$ cat config.mk
export PLATFORM = asap7
export DESIGN_NAME = decode_stage
export DESIGN_NICKNAME = d
export VERILOG_FILES = /design/src/rtl/decode_stage.sv
export SDC_FILE = /design/constraint.sdc
export NUM_CORES = 1
export LEC_CHECK = 0
export BUFFER_PORTS_ARGS = -buffer_cell BUFx3_ASAP7_75t_R
export CORE_UTILIZATION = 40
export CORNER = TC
export DETAILED_ROUTE_END_ITERATION = 7
export GPL_TIMING_DRIVEN = 1
export PLACE_DENSITY = 0.59
export SYNTH_ARGS = -nofsm -noshare
export SYNTH_HDL_FRONTEND = slang
export SYNTH_SLANG_ARGS = --single-unit
$ cat constraint.sdc
# times in ps, capacitances in fF
create_clock -name i_clk -period 575 [get_ports i_clk]
set_input_delay 115 -clock i_clk [delete_from_list [all_inputs] [get_ports i_clk]]
set_output_delay 115 -clock i_clk [all_outputs]
set_load 5 [all_outputs]
$ cat src/rtl/decode_stage.sv
// Registered RV32 decode stage with a one-entry skid buffer, explicit illegal-instruction
// detection and same-cycle flush. Define DECODE_FENCE_EN to decode FENCE/FENCE.I as a bubble.
module decode_stage #(
    parameter int PC_W        = 32,
    parameter bit ZERO_IS_NOP = 1'b1
) (
    input  logic            i_clk,
    input  logic            i_rst_n,
    input  logic            i_valid,
    output logic            o_ready,
    input  logic [31:0]     i_instr,
    input  logic [PC_W-1:0] i_pc,
    input  logic            i_flush,
    output logic            o_valid,
    input  logic            i_ready,
    output logic [PC_W-1:0] o_pc,
    output logic [4:0]      o_rd,
    output logic [4:0]      o_rs1,
    output logic [4:0]      o_rs2,
    output logic [2:0]      o_funct3,
    output logic [1:0]      o_ALUOp,
    output logic            o_ALUSrc,
    output logic [2:0]      o_immSrc,
    output logic [1:0]      o_resultMSrc,
    output logic            o_resultWSrc,
    output logic            o_regWrite,
    output logic            o_memReq,
    output logic            o_memWrite,
    output logic            o_branch,
    output logic            o_jal,
    output logic            o_jalr,
    output logic            o_immPlusSrc,
    output logic            o_isLoadSigned,
    output logic            o_exception,
    output logic [3:0]      o_excCause
);

    typedef struct packed {
        logic [1:0] alu_op;
        logic       alu_src;
        logic [2:0] imm_src;
        logic [1:0] result_m_src;
        logic       result_w_src;
        logic       reg_write;
        logic       mem_req;
        logic       mem_write;
        logic       branch;
        logic       jal;
        logic       jalr;
        logic       imm_plus_src;
        logic       is_load_signed;
        logic       exception;
        logic [3:0] exc_cause;
    } ctrl_t;

    typedef struct packed {
        logic [PC_W-1:0] pc;
        logic [4:0]      rd;
        logic [4:0]      rs1;
        logic [4:0]      rs2;
        logic [2:0]      funct3;
        ctrl_t           ctrl;
    } bundle_t;

    function automatic ctrl_t decode_instr(input logic [31:0] instr);
        ctrl_t      c;
        logic       illegal;
        logic       bubble;
        logic [2:0] f3;
        logic [11:0] imm12;
        c       = '0;
        illegal = 1'b0;
        bubble  = 1'b0;
        f3      = instr[14:12];
        imm12   = instr[31:20];
        case (instr[6:0])
            7'b0000011: begin
                c.alu_src      = 1'b1;
                c.imm_src      = 3'd1;
                c.result_w_src = 1'b1;
                c.reg_write    = 1'b1;
                c.mem_req      = 1'b1;
            end
            7'b0010011: begin
                c.alu_op    = 2'b10;
                c.alu_src   = 1'b1;
                c.reg_write = 1'b1;
                c.imm_src   = (f3[1:0] == 2'b01) ? 3'd2 : 3'd1;
            end
            7'b0100011: begin
                c.alu_src   = 1'b1;
                c.imm_src   = 3'd3;
                c.mem_req   = 1'b1;
                c.mem_write = 1'b1;
            end
            7'b0110011: begin
                c.alu_op    = 2'b10;
                c.reg_write = 1'b1;
            end
            7'b0010111, 7'b0110111: begin
                c.imm_src      = 3'd4;
                c.result_m_src = 2'd1;
                c.reg_write    = 1'b1;
            end
            7'b1100011: begin
                c.alu_op  = 2'b01;
                c.imm_src = 3'd5;
                c.branch  = 1'b1;
            end
            7'b1100111: begin
                c.imm_src      = 3'd6;
                c.result_m_src = 2'd2;
                c.reg_write    = 1'b1;
                c.jalr         = 1'b1;
            end
            7'b1101111: begin
                c.imm_src      = 3'd7;
                c.result_m_src = 2'd2;
                c.reg_write    = 1'b1;
                c.jal          = 1'b1;
            end
            7'b1110011: begin
                c.exception    = 1'b1;
                c.result_m_src = 2'd3;
                case (f3)
                    3'b000: begin
                        if (imm12 == 12'd0) begin
                            c.exc_cause = 4'd11;
                        end else if (imm12 == 12'd1) begin
                            c.exc_cause = 4'd3;
                        end else begin
                            c.exc_cause = 4'd0;
                        end
                    end
                    3'b100:  illegal     = 1'b1;
                    default: c.reg_write = 1'b1;
                endcase
            end
`ifdef DECODE_FENCE_EN
            7'b0001111: bubble = 1'b1;
`endif
            default: illegal = 1'b1;
        endcase
        if (instr[1:0] != 2'b11) begin
            illegal = 1'b1;
        end else begin
            illegal = illegal;
        end
        // The zero word fails the low-bits check, so its own rule must override it.
        if (instr == 32'd0) begin
            bubble  = ZERO_IS_NOP;
            illegal = !ZERO_IS_NOP;
        end else begin
            bubble = bubble;
        end
        if (bubble) begin
            c = '0;
        end else if (illegal) begin
            c           = '0;
            c.exception = 1'b1;
            c.exc_cause = 4'd2;
        end else begin
            c.imm_plus_src   = !instr[5];
            c.is_load_signed = !instr[14];
        end
        return c;
    endfunction

    bundle_t in_bundle_s;
    bundle_t main_q, main_d;
    bundle_t skid_q, skid_d;
    logic    main_valid_q, main_valid_d;
    logic    skid_full_q, skid_full_d;
    logic    ready_q;
    logic    accept_s;
    logic    drain_s;

    // Incoming instruction decoded into a bundle ready for capture.
    always_comb begin
        in_bundle_s        = '0;
        in_bundle_s.pc     = i_pc;
        in_bundle_s.rd     = i_instr[11:7];
        in_bundle_s.rs1    = i_instr[19:15];
        in_bundle_s.rs2    = i_instr[24:20];
        in_bundle_s.funct3 = i_instr[14:12];
        in_bundle_s.ctrl   = decode_instr(i_instr);
    end

    assign accept_s = i_valid && ready_q;
    assign drain_s  = main_valid_q && i_ready;

    // Main/skid next state; flush dominates, skid refills main before new input.
    always_comb begin
        main_d       = main_q;
        skid_d       = skid_q;
        main_valid_d = main_valid_q;
        skid_full_d  = skid_full_q;
        if (i_flush) begin
            main_valid_d = 1'b0;
            skid_full_d  = 1'b0;
        end else if (!main_valid_q || drain_s) begin
            if (skid_full_q) begin
                main_d       = skid_q;
                main_valid_d = 1'b1;
                skid_full_d  = 1'b0;
            end else if (accept_s) begin
                main_d       = in_bundle_s;
                main_valid_d = 1'b1;
            end else begin
                main_valid_d = 1'b0;
            end
        end else if (accept_s) begin
            skid_d      = in_bundle_s;
            skid_full_d = 1'b1;
        end else begin
            skid_full_d = skid_full_q;
        end
    end

    // State registers; ready is kept as its own flop so it never depends on i_ready.
    always_ff @(posedge i_clk or negedge i_rst_n) begin
        if (!i_rst_n) begin
            main_q       <= '0;
            skid_q       <= '0;
            main_valid_q <= 1'b0;
            skid_full_q  <= 1'b0;
            ready_q      <= 1'b1;
        end else begin
            main_q       <= main_d;
            skid_q       <= skid_d;
            main_valid_q <= main_valid_d;
            skid_full_q  <= skid_full_d;
            ready_q      <= !skid_full_d;
        end
    end

    assign o_ready        = ready_q;
    assign o_valid        = main_valid_q;
    assign o_pc           = main_q.pc;
    assign o_rd           = main_q.rd;
    assign o_rs1          = main_q.rs1;
    assign o_rs2          = main_q.rs2;
    assign o_funct3       = main_q.funct3;
    assign o_ALUOp        = main_q.ctrl.alu_op;
    assign o_ALUSrc       = main_q.ctrl.alu_src;
    assign o_immSrc       = main_q.ctrl.imm_src;
    assign o_resultMSrc   = main_q.ctrl.result_m_src;
    assign o_resultWSrc   = main_q.ctrl.result_w_src;
    assign o_regWrite     = main_q.ctrl.reg_write;
    assign o_memReq       = main_q.ctrl.mem_req;
    assign o_memWrite     = main_q.ctrl.mem_write;
    assign o_branch       = main_q.ctrl.branch;
    assign o_jal          = main_q.ctrl.jal;
    assign o_jalr         = main_q.ctrl.jalr;
    assign o_immPlusSrc   = main_q.ctrl.imm_plus_src;
    assign o_isLoadSigned = main_q.ctrl.is_load_signed;
    assign o_exception    = main_q.ctrl.exception;
    assign o_excCause     = main_q.ctrl.exc_cause;

endmodule

Word-level counts from Yosys, hierarchy flattened --
Index checks and enable logic that the tools add are counted.
Cells by class: eq/ne operators 14, mux-type cells 35, bitwise logic cells 2, reductions and logical operators 22
Operator list (number):
- 72-bit two-way mux | 2
- 32-bit zero test | 1
- 7-bit equality test (second input constant) | 4
- 22-bit two-way mux | 1
- 7-bit by 6-bit equality test with 1-bit output (second input constant) | 3
- 3-bit case mux with 7 select lines | 1
- 1-bit two-way mux | 19
- 15-bit two-way mux | 1
- 7-bit by 5-bit equality test with 1-bit output (second input constant) | 2
- 12-bit by 1-bit equality test with 1-bit output (second input constant) | 1
- 12-bit zero test | 1
- 5-bit two-way mux | 2
- 2-bit OR reduction | 5
- 9-bit OR reduction | 1
- 4-bit two-way mux | 2
- 7-bit by 2-bit equality test with 1-bit output (second input constant) | 1
- 7-bit OR reduction | 1
- 2-bit two-way mux | 3
- 2-bit case mux with 3 select lines | 1
- 3-bit AND reduction | 2
- 1-bit zero test | 4
- 1-bit case mux with 2 select lines | 2
- 2-bit case mux with 2 select lines | 1
- 2-bit nonzero test | 2
- 8 further kinds | 10
Word-level totals: bits in registers 147, word-level logic and storage cells 116

Logic depth before layout (Yosys ltp) --
Gate-level depths: netlist of the first run.
depth after elaboration 9, mapped depth 7, gate-level depth less buffers 5

Worst setup path after synthesis of the first run --
Ideal clock, no wire load.
path kind input-to-reg, start input port i_instr[4], end register main_q, in the netlist o_resultMSrc[0], setup time 19.6 ps, data arrival time 303.9 ps, required time 555.4 ps, slack 251.5 ps, stages 7, buffers on the path 2, path through BUFx3 > INVx2 > OR5x1 > AO32x1 > BUFx3 > AOI21x1 > OA211x2
On the way: word-level cells in the longest chain between the ends 9, elaborated cells on any way between the ends 23, classes of those cells eq/ne (10); mux (9); reduce/logical (4)
RTL lines:
- from (decl) | line 11 | input logic [31:0] i_instr,
- 7-bit equality test, or another cell as far along | line 76 | case (instr[6:0])
- 9-bit OR reduction (no line)
- 1-bit case mux with 2 select lines | line 76
- 1-bit two-way mux | line 144 | if (instr[1:0] != 2'b11) begin
- 1-bit two-way mux | line 150 | if (instr == 32'd0) begin
- 15-bit two-way mux | line 158 | end else if (illegal) begin
- 22-bit two-way mux * | line 156 | if (bubble) begin
- 72-bit two-way mux * | line 206 | end else if (accept_s) begin
- 72-bit two-way mux * | line 202 | if (skid_full_q) begin
- to (signal assigned) | line 229 | main_q <= main_d;
- to (decl) | line 170 | bundle_t main_q, main_d;
Every way passes the cells marked *; elsewhere a longest branch is shown, timed or not. The select of a mux whose other input is x is not followed. A chain may end at the register's enable or synchronous reset.

Worst setup path after layout of the first run --
start register skid_full_q, end register main_q, in the netlist o_rs2[0]
On the way: word-level cells in the longest chain between the ends 2, elaborated cells on any way between the ends 3, classes of those cells mux (1); reduce/logical (2)
RTL lines:
- from (decl) | line 173 | logic skid_full_q, skid_full_d;
- from (signal assigned) | line 232 | skid_full_q <= skid_full_d;
- 2-bit nonzero test (no line)
- 3-bit AND reduction (no line)
Parallel ways exist; a longest one is shown, timed or not.

==> parameters.txt, run 1 <==
Parameter                              Value

Drt
  M4 WL post-DR    212 um
  First DRT Iteration DRCs    170
  First-pass DRT Iterations    3
  Remaining number of nets flagged by the antenna check after routing    0
  Routed length on M2    941 um
  Wire length per cell after detailed routing    2.00 um
  Routed Wire Length    2170 um
  M3 Wirelength    966 um
  DRC Markers    0
  Via/cell ratio    6.67
  Detailed-route via count    7237

Timing
  Peak clock frequency supported by timing    3.04 GHz
  Slew at the pin closest to its max-slew limit    236 ps
  Count of endpoints failing setup in the final report    0
  Setup repair after global routing missed its margin    no
  Pins Over Slew Limit    0
  Total negative slack for setup checks    0 ps
  Post-layout min period    329 ps
  Count of final hold-check violations    0
  Worst relative slew slack    26.3%
  Clock Skews    9.06 ps
  Crit share post-route    57.2%

Worst setup path
  Reg-to-reg setup timing slack    246 ps
  Start of the worst register-to-register path    skid_full_q
  Worst EP arrival    386 ps
  Category of the most critical setup path    reg -> reg
  Data required, critical path    632 ps
  Critical path's largest stage delay    70 ps
  Crit path to    o_rs2[0]
  Crit path capture type    register
  Depth of the worst register-to-register path    5
  Worst setup path startpoint    skid_full_q
  CP Cell Sequence    OA21x2 > NOR3x1 > BUFx3 > OA211x2 > AOI21x1
  Maximum fanout along the worst path    23
  Critical Path Start Type    register
  FF-to-FF End    o_rs2[0]
  Crit path max-delay cell type    DFFASRHQNx1_ASAP7_75t_R

Synthesis
  Synth warn    1
  Count of different cell masters after synthesis    36
  Largest area contributor in the synthesized netlist    DFFASRHQNx1_ASAP7_75t_R
  Most frequently used flop master after synthesis    DFFASRHQNx1_ASAP7_75t_R
  Sequential area share after synthesis    52.5%
  Synthesized cell area    103 um2
  Per-instance average area after synthesis    0.149 um2
  Post-synthesis async set-or-reset flop share    100%
  Area share of the largest cell type after synthesis    52.5%
  Flops & latches, synth    143
  Leading cell types by total area after synthesis    DFFASRHQNx1_ASAP7_75t_R, OA211x2_ASAP7_75t_R, AOI21x1_ASAP7_75t_R, AO21x1_ASAP7_75t_R, NAND2x1_ASAP7_75t_R
  Cells after Synth    692

Floorplanning
  Die area    326 um2
  Horizontal extent of the die    18.1 um
  Overall die height    18.1 um
  Core outline area    255 um2
  Starting density of the core    40.5%
  Cell row count    59
  IO Pins    143

CTS
  Clk sinks    143
  Clock input transition at the sequential cells of the worst setup and hold paths    17 ps
  CTS max path bufs    2
  Quantity of gates resized following cts    0
  Deepest level of the CTS H-tree    4
  CTS buffer count    17
  Count of hold-fix buffers inserted at cts    0
  CTS tree    done
  Clock root buffer    BUFx4_ASAP7_75t_R
  Number of setup buffers added after CTS    0
  Worst-Skew Late Latency    86 ps

Global route
  GRT overflow    0
  Maximum number of pins on one net before global-route repair    77
  Wire length of the first global-routing pass    3460 um
  Via count of the first global-routing pass    6664
  Overall Global Routing Usage    8.18%

Cells and area
  Register area    54.2 um2
  Layout cell share with drive strength beyond 1    28.6%
  Signed area change from the synthesized netlist to the final layout    23.5%
  Final net count    1023
  Final antenna diode count    0
  Fill cell count    1360
  Combined area of the multi-input logic cells    41.0 um2
  Final cell count without fillers    1085

Placement
  Count of buffers inserted at the top-level ports    141
  Final weighted congestion in routability-driven placement    0.530
  Count of placed standard cells including taps    1053
  Estimated wirelength of the detail-placed design    1480 um

Power and ir drop
  Power Density    6940 nW/um2
  Worst IR Drop VDD    0.00220 V
  Total leakage power    0.0867 uW

Status
  Outcome    finished, final reports clean

Hold path
  Worst Hold Depth    2
  Startpoint of the most critical hold path    i_flush
  Worst min path class    in -> reg

Run
  Max-cap violation count    0
flip-flops by register name (all words and copies together), names as in the netlist, 2 cells and up:
register	count
skid_q	70
o_rd	5
o_pc	32
o_excCause	3
o_rs2	5
o_funct3	3
o_rs1	5
o_immSrc	3
o_resultMSrc	2
synth_stat cells (2+ instances only):
cell type / number
NAND2x1_ASAP7_75t_R: 67
INVx1_ASAP7_75t_R: 92
AND4x1_ASAP7_75t_R: 6
BUFx2_ASAP7_75t_R: 46
DFFASRHQNx1_ASAP7_75t_R: 143
OR2x2_ASAP7_75t_R: 4
OR5x1_ASAP7_75t_R: 4
OA211x2_ASAP7_75t_R: 66
OR3x1_ASAP7_75t_R: 8
AOI22x1_ASAP7_75t_R: 3
OR4x2_ASAP7_75t_R: 3
AOI21x1_ASAP7_75t_R: 63
AND3x1_ASAP7_75t_R: 8
OA21x2_ASAP7_75t_R: 8
AND5x1_ASAP7_75t_R: 2
AND2x2_ASAP7_75t_R: 4
NOR2x1_ASAP7_75t_R: 61
AO21x1_ASAP7_75t_R: 69
AOI211x1_ASAP7_75t_R: 3
BUFx3_ASAP7_75t_R: 4
OA31x2_ASAP7_75t_R: 2
OAI21x1_ASAP7_75t_R: 2
OR4x1_ASAP7_75t_R: 11
worst max-delay path, delay by kind of cell, from the launching register on:
family	cells	cell delay, ps
AOI/OAI and AO/OA	3	98
buffers and inverters	1	62
DFF	1	70
and+or+nand+nor	1	64
how the worst min path moves through the flow:
stage | endpoint | slack, ps
after global routing | o_valid | 40
after detailed placement | skid_q[7] | 56
final | o_valid | 44
after floorplan | skid_q[7] | 54
after global placement | skid_q[7] | 56
after CTS | o_valid | 41
power by group:
part	internal, uW	total (uW)	switching (uW)	leakage, uW
sequential	337	381	44.1	0.0255
combinational	106	232	126	0.0543
clock	148	272	125	0.00691
total	590	885	295	0.0867
final cells by class:
| type | count | area share [%] |
|---|---|---|
| clock buffers | 21 | 3.05 |
| clock inverters | 11 | 0.789 |
| inverters | 93 | 3.20 |
| multi-input cells | 403 | 32.1 |
| flip-flops and latches | 143 | 42.5 |
| well taps | 118 | 2.70 |
| tie cells | 144 | 4.94 |
| repair buffers | 152 | 10.7 |
per-layer routing:
metal / part of all wire, % / track usage, % / up-vias
M5: 2.3 / 1.73 / 0
M7: 0 / 0 / -
M2: 43 / 20.9 / 4087
M3: 44 / 14.7 / 380
M6: 0 / 0 / 0
M1: - / - / 2702
M4: 9.8 / 3.22 / 68
cell families (layout without fill, tap and decap cells):
group / after synthesis / count (layout) / synth area share (%)
other cells: 2 / 144 / 0.0848
buf+inv: 144 / 277 / 7.68
simple gates: 182 / 182 / 16.1
flops: 143 / 143 / 52.5
compound gates: 221 / 221 / 23.6
cells in the final DEF (no fill, tap or decap), drive strengths merged, types with 7 or more instances in the layout:
master,count
AND3,8
BUF,173
OA211,66
OR4,14
AND4,7
NOR2,61
TIEHI,143
AOI21,63
DFFASRHQN,143
OR3,9
INV,104
NAND2,68
AO21,69
OA21,8
per-stage QoR:
step / instance area [um2] / hold WS [ps] / total power, uW / setup WS [ps] / utilization, %
finish: 128 / 43.8 / 885 / 246 / 50.1
detailed placement: 123 / 55.8 / 619 / 180 / 48.2
global placement: 123 / 55.6 / 618 / 185 / 48.2
global route: 128 / 40.4 / 915 / 233 / 50.1
floorplan: 109 / 53.6 / 545 / 252 / -
CTS: 128 / 41.2 / 892 / 246 / 50.1
Note: power is estimated with default switching activity, not from simulation.
==> run 2: changes to the inputs <==
==> constraint.sdc (replaced) <==
# times in ps, capacitances in fF
create_clock -name i_clk -period 330 [get_ports i_clk]
set_input_delay 66 -clock i_clk [delete_from_list [all_inputs] [get_ports i_clk]]
set_output_delay 66 -clock i_clk [all_outputs]
set_load 5 [all_outputs]
==> run 2 against run 1 <==
Effect of this change: maximum frequency rose by 13%; die area did not move; clock power rose by 69%; sequential share of layout area fell by 1.2 points; first-iteration DRC count did not move; critical path type unchanged.
==> parameters.txt, run 2 (synthesis gave the netlist of run 1 again) <==
Parameter                              Value

Power and ir drop
  Power Density    11700 nW/um2 (+69%)
  Share of power burned in combinational logic    27.0% (+0.8 points)
  Part of the total power dissipated in sequential elements    43.1% (about the same)
  Total leakage power    0.0925 uW (+6.6%)
  P_sw    515 uW (+75%)
  Power Internal    1020 uW (+73%)
  Clock share of power    30.0% (-0.8 points)
  Worst IR Drop VDD    0.00369 V (+68%)
  Fraction of power spent switching nets    33.5% (+0.16 points)

Cells and area
  Final net count    1062 (+3.8%)
  Fill cell count    1365 (+0.37%)
  Signed area change from the synthesized netlist to the final layout    27.1%
  Most common library cell in the layout ignoring fill and taps    BUFx3_ASAP7_75t_R
  Finished Core Util    51.5% (+1.4 points)
  Number of flip-flops under the largest register name    70 (unchanged)
  Final cell count without fillers    1123 (+3.5%)
  Finished Cell Area    131 um2 (+2.9%)
  Layout cell share with drive strength beyond 1    31.3% (+2.7 points)
  Commonest cells after routing, fill and taps aside    BUFx3_ASAP7_75t_R, DFFASRHQNx1_ASAP7_75t_R, TIEHIx1_ASAP7_75t_R
  Top reg by flops    skid_q
  Final antenna diode count    0 (unchanged)

Drt
  Via/cell ratio    6.67 (about the same)
  DRC Markers    0 (unchanged)
  First-pass DRT Iterations    4 (+1)
  Detailed-route via count    7485 (+3.4%)
  First DRT Iteration DRCs    170 (unchanged)
  Remaining number of nets flagged by the antenna check after routing    0 (unchanged)
  Wire length per cell after detailed routing    1.98 um (-1.2%)
  Routed Wire Length    2220 um (+2.3%)

Worst setup path
  CP Cell Sequence    NOR2x1 > AND4x1 > BUFx24 > NOR2x1 > AO21x1
  Most common cell type on the critical path    NOR2x1_ASAP7_75t_R
  Crit path max-delay cell type    DFFASRHQNx1_ASAP7_75t_R
  Crit path capture type    register
  Maximum fanout along the worst path    65 (+180%)
  Data required, critical path    405 ps (-227 ps)
  Critical Path Start Type    register
  Category of the most critical setup path    reg -> reg
  Critical path's largest stage delay    66 ps (-4 ps)
  Worst EP arrival    367 ps (-19 ps)

Global route
  GRT overflow    0 (unchanged)
  Maximum number of pins on one net before global-route repair    120 (+56%)
  Overall Global Routing Usage    8.26% (+0.082 points)
  Wire length of the first global-routing pass    3470 um (+0.26%)
  Via count of the first global-routing pass    6662 (-0.030%)

Hold path
  Worst min path class    in -> reg

Status
  Outcome    finished, final reports clean

Placement
  Estimated wirelength of the detail-placed design    1510 um (+2.2%)
  Total cell area at the placement stage    124 um2 (+1.3%)
  Final weighted congestion in routability-driven placement    0.539 (+1.7%)
  Count of buffers inserted at the top-level ports    141 (unchanged)
  Count of placed standard cells including taps    1060 (+0.66%)
  Setup WS pre-CTS    38.0 ps (-142 ps)

CTS
  Clk sinks    143 (unchanged)
  CTS buffer count    17 (unchanged)
  Clock input transition at the sequential cells of the worst setup and hold paths    16 ps (about the same)
  Worst-Skew Late Latency    83 ps (-3 ps)
  Clock root buffer    BUFx4_ASAP7_75t_R
  Number of setup buffers added after CTS    0 (unchanged)
  Quantity of gates resized following cts    0 (unchanged)
  Deepest level of the CTS H-tree    4 (unchanged)
  Count of hold-fix buffers inserted at cts    4 (+4)
  CTS tree    done
  CTS max path bufs    2 (unchanged)

Floorplanning
  Overall die height    18.1 um (unchanged)
  Horizontal extent of the die    18.1 um (unchanged)
  IO Pins    143 (unchanged)
  Cell row count    59 (unchanged)
  Core outline area    255 um2 (unchanged)
  Starting density of the core    40.5% (unchanged)
  Die area    326 um2 (unchanged)

Timing
  Setup repair after global routing missed its margin    no
  Total negative slack for setup checks    0 ps (unchanged)
  Peak clock frequency supported by timing    3.42 GHz (+13%)
  Count of endpoints failing setup in the final report    0 (unchanged)
  Clock Skews    5.61 ps (-3.45 ps)
  Count of final hold-check violations    0 (unchanged)
  Post-layout min period    292 ps (-36.8 ps)
  Worst relative slew slack    44.9% (+19 points)
  Pins Over Slew Limit    0 (unchanged)
  Post-layout worst setup margin    37.8 ps (-208 ps)
  Slew at the pin closest to its max-slew limit    176 ps (-59.6 ps)
  Crit share post-route    88.5% (+31 points)

Run
  Max-cap violation count    0 (unchanged)
run 2: power by group through the flow:
stage	Combinational [uW]	Sequential, uW	Clock (uW)
4_1_cts	412	664	467
5_1_grt	436	669	484
6_report	415	662	461
2_1_floorplan	286	664	0
3_3_place_gp	408	672	0
3_5_place_dp	410	673	0
run 2: worst paths after layout:
| check | from | endpoint | slack (ps) | cells past startpoint |
|---|---|---|---|---|
| max | o_valid | skid_q[5] | 38 | 5 |
| min | i_pc[24] | skid_q[64] | 4 | 2 |
| max reg2reg | o_valid | skid_q[5] | 38 | 5 |
| min reg2reg | skid_q[7] | skid_q[7] | 55 | 1 |
| max in group asynchronous | i_rst_n | skid_q[39] | 211 | 3 |
| min in group asynchronous | i_rst_n | o_immSrc[1] | 12 | 2 |
run 2: worst max-delay path: cells and delay by family (launching register included):
kind                   cells  cell delay, ps
and+or+nand+nor            3             105
DFF                        1              66
AOI/OAI and AO/OA          1              27
buffers and inverters      1              36
run 2: metrics by stage:
step,power (uW),hold WS [ps]
after global placement,1080,55.6
final,1540,4.44
after floorplan,950,39.3
after CTS,1540,0.166
after detailed placement,1080,56.2
after global routing,1590,0.164
run 2: layout make-up:
cell class                      instances  area (um2)  area share, %
Sequential cell                       143        54.2           41.3
Multi-Input combinational cell        403        41.0           31.2
Timing Repair Buffer                  191        17.5           13.3
Tie cell                              144        6.30           4.80
Inverter                               93        4.08           3.11
Clock buffer                           19        3.65           2.78
Tap cell                              118        3.44           2.62
Clock inverter                         12        1.06          0.811
run 2: per-layer routing:
metal	vias to the layer above	wire [um]	track usage (%)
M1	2779	-	-
M2	4210	914	20.7
M3	422	1010	14.8
M4	74	231	3.44
M5	0	65	2.07
M6	0	0	0
M7	-	0	0
